**config.mk**
```make
export PLATFORM = ihp-sg13g2
export DESIGN_NAME = iana_trace_buffer_flat
export DESIGN_NICKNAME = d
export VERILOG_FILES = /design/src/rtl/iana_trace_buffer_if.sv /design/src/rtl/iana_trace_buffer.sv /design/src/flat_wrapper.sv
export SDC_FILE = /design/constraint.sdc
export NUM_CORES = 2
export LEC_CHECK = 0
export BUFFER_PORTS_ARGS = -buffer_cell sg13g2_buf_4
export CORE_ASPECT_RATIO = 0.9
export CORE_MARGIN = 20
export CORE_UTILIZATION = 50
export DETAILED_ROUTE_END_ITERATION = 10
export PLACE_DENSITY = 0.72
export SLEW_MARGIN = 30
export SYNTH_ARGS = -nofsm -noshare
export SYNTH_HDL_FRONTEND = slang
export SYNTH_SLANG_ARGS = --single-unit
```
**constraint.sdc**
```tcl
create_clock -name clk -period 2.5 [get_ports clk]
set_input_delay 0.25 -clock clk [delete_from_list [all_inputs] [get_ports clk]]
set_output_delay 0.25 -clock clk [all_outputs]
set_load 0.02 [all_outputs]
```
**src/rtl/iana_trace_buffer_if.sv**
```systemverilog
// ---------------------------------------------------------------------------
// iana_trace_buffer_if
//
// Bundles the trace-capture, host-readout and stall-handshake signals of the
// IANA trace buffer.
//
//   master : the side that feeds the buffer (trace source and host reader).
//            It drives iana_in, capture_en, clear_in and rd_req.
//   slave  : the trace buffer itself.
//            It drives rd_data, rd_valid, count_out, overflow_out and the
//            stall_enable_out / stall_disable_out pulses.
//
// DEPTH sizes count_out. It must match the DEPTH of the attached buffer.
// ---------------------------------------------------------------------------
interface iana_trace_buffer_if #(
  parameter int DEPTH = 16
) ();
  localparam int CW = $clog2(DEPTH) + 1;

  logic [127:0]  iana_in;
  logic          capture_en;
  logic          clear_in;
  logic          rd_req;
  logic [31:0]   rd_data;
  logic          rd_valid;
  logic [CW-1:0] count_out;
  logic          overflow_out;
  logic          stall_enable_out;
  logic          stall_disable_out;

  modport master (
    output iana_in,
    output capture_en,
    output clear_in,
    output rd_req,
    input  rd_data,
    input  rd_valid,
    input  count_out,
    input  overflow_out,
    input  stall_enable_out,
    input  stall_disable_out
  );

  modport slave (
    input  iana_in,
    input  capture_en,
    input  clear_in,
    input  rd_req,
    output rd_data,
    output rd_valid,
    output count_out,
    output overflow_out,
    output stall_enable_out,
    output stall_disable_out
  );
endinterface

```
**src/rtl/iana_trace_buffer.sv**
```systemverilog
// ---------------------------------------------------------------------------
// iana_trace_buffer
//
// Circular FIFO of DEPTH 128-bit trace words captured from the CPU's IANA
// port. A host reads each entry out as four 32-bit words, starting with the
// most significant word. A two-state stall FSM tells the CPU to stop issuing
// when the FIFO fills to HI_MARK. It releases the CPU once the host has
// drained the FIFO to LO_MARK.
//
// Ports
//   clk    : single clock, rising edge
//   rst_n  : asynchronous active-low reset; its release is synchronised
//            internally
//   bus    : slave side of iana_trace_buffer_if
//     iana_in / capture_en   : trace word and its capture strobe
//     clear_in               : synchronous flush; overrides capture and read
//     rd_req                 : host consumes the current rd_data word
//     rd_data / rd_valid     : current readout word and the non-empty flag
//     count_out              : number of stored entries (0..DEPTH)
//     overflow_out           : sticky; set when a capture is dropped while full
//     stall_enable_out       : one-cycle pulse when entering STALLED
//     stall_disable_out      : one-cycle pulse when returning to RUN
//
// Parameters: DEPTH must be a power of two and at least 8.
// The marks must satisfy LO_MARK < HI_MARK <= DEPTH.
// ---------------------------------------------------------------------------
module iana_trace_buffer #(
  parameter int DEPTH   = 16,
  parameter int HI_MARK = 12,
  parameter int LO_MARK = 4
) (
  input  logic                 clk,
  input  logic                 rst_n,
  iana_trace_buffer_if.slave   bus
);

  localparam int AW = $clog2(DEPTH);
  localparam int CW = AW + 1;

  localparam logic [CW-1:0] DEPTH_C = CW'(DEPTH);
  localparam logic [CW-1:0] HI_C    = CW'(HI_MARK);
  localparam logic [CW-1:0] LO_C    = CW'(LO_MARK);

  typedef enum logic {
    ST_RUN     = 1'b0,
    ST_STALLED = 1'b1
  } state_t;

  // -------------------------------------------------------------------------
  // Reset release synchroniser.
  // The state registers below are cleared asynchronously by rst_n.
  // Capture, read and flush stay blocked until ready_q rises on the first
  // edge after release. The first capture can therefore land on the second
  // rising edge.
  // -------------------------------------------------------------------------
  logic ready_q;

  always_ff @(posedge clk or negedge rst_n) begin
    if (!rst_n) begin
      ready_q <= 1'b0;
    end else begin
      ready_q <= 1'b1;
    end
  end

  // -------------------------------------------------------------------------
  // Storage. Its contents are deliberately left unreset.
  // -------------------------------------------------------------------------
  logic [127:0]  mem [DEPTH];

  logic [AW-1:0] wr_ptr_q,   wr_ptr_d;
  logic [AW-1:0] rd_ptr_q,   rd_ptr_d;
  logic [CW-1:0] count_q,    count_d;
  logic [1:0]    word_sel_q, word_sel_d;
  logic          overflow_q, overflow_d;

  state_t        state_q,    state_d;
  logic          stall_en_q, stall_en_d;
  logic          stall_dis_q, stall_dis_d;

  logic          full;
  logic          empty;
  logic          flush;
  logic          wr_fire;
  logic          wr_drop;
  logic          rd_fire;
  logic          pop;

  assign full  = (count_q == DEPTH_C);
  assign empty = (count_q == '0);
  assign flush = ready_q & bus.clear_in;

  // Fullness is judged on the current count, before any pop in the same
  // cycle. A capture while full is dropped even if an entry leaves this
  // cycle.
  assign wr_fire = ready_q & bus.capture_en & ~bus.clear_in & ~full;
  assign wr_drop = ready_q & bus.capture_en & ~bus.clear_in &  full;
  assign rd_fire = ready_q & bus.rd_req     & ~bus.clear_in & ~empty;
  assign pop     = rd_fire & (word_sel_q == 2'd3);

  always_ff @(posedge clk) begin
    if (wr_fire) begin
      mem[wr_ptr_q] <= bus.iana_in;
    end
  end

  // -------------------------------------------------------------------------
  // Pointer / count / word-select next state.
  // -------------------------------------------------------------------------
  always_comb begin
    wr_ptr_d   = wr_ptr_q;
    rd_ptr_d   = rd_ptr_q;
    count_d    = count_q;
    word_sel_d = word_sel_q;
    overflow_d = overflow_q;

    if (flush) begin
      wr_ptr_d   = '0;
      rd_ptr_d   = '0;
      count_d    = '0;
      word_sel_d = 2'd0;
      overflow_d = 1'b0;
    end else begin
      if (wr_fire) begin
        // DEPTH is a power of two, so the pointers wrap on their own.
        wr_ptr_d = wr_ptr_q + AW'(1);
      end
      if (rd_fire) begin
        // Steps 0,1,2,3 and then wraps back to 0 on the popping read.
        word_sel_d = word_sel_q + 2'd1;
      end
      if (pop) begin
        rd_ptr_d = rd_ptr_q + AW'(1);
      end
      // A write and a pop in the same cycle cancel out in the count.
      count_d = count_q + CW'(wr_fire) - CW'(pop);
      if (wr_drop) begin
        overflow_d = 1'b1;
      end
    end
  end

  always_ff @(posedge clk or negedge rst_n) begin
    if (!rst_n) begin
      wr_ptr_q   <= '0;
      rd_ptr_q   <= '0;
      count_q    <= '0;
      word_sel_q <= 2'd0;
      overflow_q <= 1'b0;
    end else begin
      wr_ptr_q   <= wr_ptr_d;
      rd_ptr_q   <= rd_ptr_d;
      count_q    <= count_d;
      word_sel_q <= word_sel_d;
      overflow_q <= overflow_d;
    end
  end

  // -------------------------------------------------------------------------
  // Readout. The head entry is split into four 32-bit words.
  // Word 0 is the most significant.
  // -------------------------------------------------------------------------
  logic [127:0] head_entry;
  logic [31:0]  head_words [4];

  assign head_entry = mem[rd_ptr_q];

  generate
    for (genvar gi = 0; gi < 4; gi++) begin : g_word
      assign head_words[gi] = head_entry[127 - 32*gi -: 32];
    end
  endgenerate

  // Gated to zero when empty, so the host never sees stale or unwritten RAM.
  assign bus.rd_data      = empty ? 32'd0 : head_words[word_sel_q];
  assign bus.rd_valid     = ~empty;
  assign bus.count_out    = count_q;
  assign bus.overflow_out = overflow_q;

  // -------------------------------------------------------------------------
  // Stall FSM: state register.
  // The pulse flops are updated together with the state, so each pulse
  // appears in the cycle right after the transition edge.
  // -------------------------------------------------------------------------
  always_ff @(posedge clk or negedge rst_n) begin
    if (!rst_n) begin
      state_q     <= ST_RUN;
      stall_en_q  <= 1'b0;
      stall_dis_q <= 1'b0;
    end else begin
      state_q     <= state_d;
      stall_en_q  <= stall_en_d;
      stall_dis_q <= stall_dis_d;
    end
  end

  // Stall FSM: next state. A flush always returns to RUN.
  always_comb begin
    state_d = state_q;
    if (flush) begin
      state_d = ST_RUN;
    end else begin
      case (state_q)
        ST_RUN:     if (count_q >= HI_C) state_d = ST_STALLED;
        ST_STALLED: if (count_q <= LO_C) state_d = ST_RUN;
        default:    state_d = ST_RUN;
      endcase
    end
  end

  // Stall FSM: outputs.
  // A pulse is raised only on an actual state change. Each change flips the
  // state, so the two pulses can never coincide.
  always_comb begin
    stall_en_d  = (state_q == ST_RUN)     && (state_d == ST_STALLED);
    stall_dis_d = (state_q == ST_STALLED) && (state_d == ST_RUN);
  end

  assign bus.stall_enable_out  = stall_en_q;
  assign bus.stall_disable_out = stall_dis_q;

endmodule

```
**src/flat_wrapper.sv**
```systemverilog
// flat-port wrapper written by rule: the top's interface ports become plain ports
module iana_trace_buffer_flat 
#(
  parameter int DEPTH   = 16,
  parameter int HI_MARK = 12,
  parameter int LO_MARK = 4
)
  (clk, rst_n, bus_iana_in, bus_capture_en, bus_clear_in, bus_rd_req, bus_rd_data, bus_rd_valid, bus_count_out, bus_overflow_out, bus_stall_enable_out, bus_stall_disable_out);
  iana_trace_buffer_if #(.DEPTH(DEPTH)) bus_i ();
  input  logic clk;
  input  logic rst_n;
  input wire logic [$bits(bus_i.iana_in)-1:0] bus_iana_in;
  input wire logic [$bits(bus_i.capture_en)-1:0] bus_capture_en;
  input wire logic [$bits(bus_i.clear_in)-1:0] bus_clear_in;
  input wire logic [$bits(bus_i.rd_req)-1:0] bus_rd_req;
  output wire logic [$bits(bus_i.rd_data)-1:0] bus_rd_data;
  output wire logic [$bits(bus_i.rd_valid)-1:0] bus_rd_valid;
  output wire logic [$bits(bus_i.count_out)-1:0] bus_count_out;
  output wire logic [$bits(bus_i.overflow_out)-1:0] bus_overflow_out;
  output wire logic [$bits(bus_i.stall_enable_out)-1:0] bus_stall_enable_out;
  output wire logic [$bits(bus_i.stall_disable_out)-1:0] bus_stall_disable_out;
  assign bus_i.iana_in = bus_iana_in;
  assign bus_i.capture_en = bus_capture_en;
  assign bus_i.clear_in = bus_clear_in;
  assign bus_i.rd_req = bus_rd_req;
  assign bus_rd_data = bus_i.rd_data;
  assign bus_rd_valid = bus_i.rd_valid;
  assign bus_count_out = bus_i.count_out;
  assign bus_overflow_out = bus_i.overflow_out;
  assign bus_stall_enable_out = bus_i.stall_enable_out;
  assign bus_stall_disable_out = bus_i.stall_disable_out;
  iana_trace_buffer #(.DEPTH(DEPTH), .HI_MARK(HI_MARK), .LO_MARK(LO_MARK)) u_core (.clk(clk), .rst_n(rst_n), .bus(bus_i));
endmodule
```
==> run_results.csv <==
group,metric,value,unit
grt,antenna_found_initial,6,
yosys,synthesis.area,0.178,mm²
grt,grt_max_degree,17,
power_and_ir_drop,power_density,400,mW/mm²
routing,route.vias.total,57900,
yosys,ys_warn_count,1,
yosys,ys_ff_latch,2068,
placed_design,dp_hpwl,299000,µm
power_and_ir_drop,p_int,72.1,mW
timing,finalSetupViolCount,24,
job,maxCapViolCount,0,
run_status,status,"complete, but fails checks",
placed_design,place.gp.congestion,0.490,
clock_tree,htreeDepth,6,
yosys,yosysSeqAreaShare,57.0,%
worst_setup_path,start_kind,"register",
die,pin_count,174,
finish,fin_nets,9402,
clock_tree,clock_latency,0.46,ns
timing,fin_skew,0.0170,ns
routing,antenna_left,0,
power_and_ir_drop,power.share.switching,17.1,%
power_and_ir_drop,vdd_drop_max,17.6,mV
routing,drt_iter0_drc,2665,
power_and_ir_drop,pwr-share-clk,35.3,%
die,start_util,50.6,%
power_and_ir_drop,p_comb_share,8.4,%
yosys,yosysUniqueCellTypes,38,
finish,n_fill_cell,15600,
timing,drv_fanout,2,
clock_tree,cts_buffer_depth,4,
worst_setup_path,worstSetupEndpointType,"output port",
finish,syn_to_final_growth,22.4,%
worst_setup_path,cp_slowest_stage_delay,0.37,ns
timing,slew_headroom,77.8,%
power_and_ir_drop,p_switching,14.9,mW
die,fp.dieW,669,µm
yosys,syn_area_per_cell,29.2,µm²
timing,period_share,113,%
routing,routed_wl,395000,µm
routing,drt_first_pass_iters,5,
grt,grt_pass1_vias,63500,
die,coreArea,0.352,mm²
timing,rsz0062_at_grt,"true",
placed_design,dp_cells,8734,
timing,fin_crit,2.82,ns
finish,multi_input_area,0.0651,mm²
finish,final_cells,9282,
clock_tree,cts_tree,"built",
worst_setup_path,crit_type,"reg2out",
die,fp-row-count,148,
yosys,syn_inst,6094,
routing,routedWlPerCell,42.5,µm
clock_tree,cts-root-buf,"buf_16",
timing,drv_slew,0,
timing,hold_violations,0,
worst_setup_path,r2r_start,"u_core.bus.count_out[2]",
power_and_ir_drop,p_leak,10200,nW
placed_design,dpl_cell_area,0.194,mm²
min_path,min_from,"bus_iana_in[33]",
die,dieArea,0.405,mm²
timing,tightest_slew,0.556,ns
grt,grt_pass1_wl,558000,µm
routing,drc,0,
finish,stdcell_area,0.218,mm²
worst_setup_path,arrival,2.57,ns
power_and_ir_drop,seqPwrFrac,56.3,%
run_status,violations,"max-fanout violations, negative setup slack",
worst_setup_path,worstPathMaxFanout,3,
timing,clock.fmax,355,MHz
worst_setup_path,crit_start,"u_core.rd_ptr_q[1]",
placed_design,port_buffers,173,
finish,drive_gt1_share,13.5,%
worst_setup_path,critPathSlowestCell,"nand3_1",
min_path,hold_path_class,"in2reg",
worst_setup_path,worstPathCellList,"buf_8 -> buf_16 -> buf_16 -> mux4_1 -> nand2b_1 -> o21ai_1 -> a22oi_1 -> nand3_1 -> buf_4 -> a221oi_1 -> buf_2 -> buf_8",
worst_setup_path,required,2.25,ns
grt,grt-ovfl-total,0,
clock_tree,cts_buffers,340,
grt,grtUsageTotal,12.2,%
finish,ff_latch_area,0.101,mm²
die,die_h,606,µm
timing,setup_ws,-0.319,ns
die,num_tap_cells,0,
routing,routed_via_density,6.24,
clock_tree,cts_sinks,2068,
clock_tree,cts.clk_slew.worst_paths,0.02,ns
-- registers in the layout (all words and copies together), names as in the netlist --
name and count:
u_core.bus.count_out 5, u_core.ready_q 1, u_core.mem 2048, u_core.bus.stall_enable_out 1, u_core.bus.stall_disable_out 1, u_core.word_sel_q 2, u_core.state_q 1, u_core.rd_ptr_q 4
u_core.bus.overflow_out 1, u_core.wr_ptr_q 4
-- placed cells by master (no fill, tap or decap), types with 6 or more instances in the layout --
cell type	n
buf_4	271
nor4_2	8
mux2_1	2119
dlygate4sd3_1	118
buf_8	172
buf_1	631
nor2_2	20
a221oi_1	35
buf_16	430
mux4_1	517
buf_2	233
and2_1	25
nand2_2	22
a21oi_2	35
and2_2	10
nor3_1	17
inv_1	10
xnor2_1	7
dfrbpq_1	2063
o21ai_1	77
a21oi_1	41
tiehi	2049
nor2b_1	15
nand3_1	28
nor3_2	8
a21o_1	6
mux2_2	20
nand4_1	12
a22oi_1	92
nor2_1	47
nor2b_2	6
nand2b_1	54
nand2_1	45
-- kinds of logic after synthesis --
| family | Yosys count | synth area share (%) |
|---|---|---|
| simple gates | 338 | 1.67 |
| other cells | 1 | 0.00408 |
| compound gates | 286 | 1.68 |
| mux | 2656 | 32.9 |
| buf+inv | 734 | 6.65 |
| flops | 2068 | 57.0 |
| xor+xnor | 11 | 0.0898 |
-- final timing paths --
path / to / slack (ns) / cells after the start
setup / recovery: bus_rd_data[25] / -0.32 / 12
hold / removal: u_core.mem[11][33] / 0.16 / 3
setup reg to reg: u_core.mem[13][56] / 0.39 / 8
hold reg to reg: u_core.bus.stall_enable_out / 0.28 / 1
max in group asynchronous: u_core.rd_ptr_q[2] / 1.56 / 4
min in group asynchronous: u_core.bus.stall_disable_out / 0.40 / 2
-- routing by layer --
layer	up-vias	GRT usage, %	part of all wire, %	routed length [µm]
Metal1	29000	-	-	-
Metal2	27900	27.4	50	197000
Metal3	908	21.6	48	190000
Metal4	10	0.120	1.9	7500
Metal5	-	0	0.014	56
-- power by group through the flow --
stage | registers (mW) | logic (mW) | clock network, mW
after floorplan | 48.9 | 4.17 | 0
after global placement | 49.3 | 6.62 | 0
after detailed placement | 49.3 | 6.67 | 0
after CTS | 49.0 | 7.14 | 30.6
after global routing | 49.1 | 7.78 | 31.9
final | 49.0 | 7.29 | 30.7
-- repair_timing --
item / in CTS / in global routing
pin swaps: 89 / 78
setup buffers: 69 / 33
hold endpoints to repair: 440 / 0
gates resized for setup: 508 / 140
setup endpoints to repair: 32 / 32
hold buffers: 118 / 0
-- cell usage after synthesis --
master	count	share of area (%)
dfrbpq_1	2068	57
nor4_1	10	0.061
xnor2_1	7	0.057
nor3_1	25	0.13
nor4_2	1	0.012
buf_4	167	1.4
and2_2	4	0.024
or4_1	2	0.016
a22oi_1	92	0.56
mux2_1	2139	22
and2_1	31	0.16
and3_1	2	0.014
nor2_1	66	0.27
mux4_1	517	11
a21o_1	6	0.043
buf_8	100	1.3
a21oi_1	74	0.38
buf_16	93	2.4
nand2_2	7	0.043
and4_1	4	0.033
inv_1	13	0.040
nand2b_1	56	0.29
nor2b_1	19	0.097
or2_1	5	0.026
a221oi_1	35	0.29
buf_1	286	1.2
nor2b_2	2	0.014
a21oi_2	2	0.016
o21ai_1	77	0.39
nor2_2	1	0.0061
tiehi	1	0.0041
nand3_1	28	0.14
nand4_1	12	0.073
xor2_1	4	0.033
buf_2	75	0.38
nand2_1	60	0.24
nand3b_1	1	0.0071
or3_1	2	0.014
-- stage by stage --
stage,setup TNS [ns],setup WS [ns],hold slack (ns),utilization (%),total power [mW]
2_1_floorplan,0,0.893,0.297,-,53.1
3_5_place_dp,-0.664,-0.220,0.281,55.2,56.0
5_1_grt,-10.55,-0.653,0.0149,61.9,88.8
3_3_place_gp,-0.762,-0.226,0.271,55.2,55.9
6_report,-2.93,-0.319,0.160,61.9,87.0
4_1_cts,-8.04,-0.538,0.00125,61.5,86.8
-- cell type report --
cell class              count  area share, %
inverters                  13         0.0367
repair buffers           1506           9.32
diodes                      5         0.0125
clock inverters             1        0.00500
flip-flops and latches   2068           46.6
multi-input cells        3291           29.9
clock buffers             349           7.28
tie cells                2049           6.84
-- critical path: cells and delay by family, from the launching register on --
family | cells | cell delay (ns)
AO/OA/AOI/OAI | 3 | 0.55
buffers and inverters | 6 | 0.67
flip-flops | 1 | 0.24
multiplexers | 1 | 0.18
AND/OR/NAND/NOR | 2 | 0.46
Power figures use the tool's default switching activity.
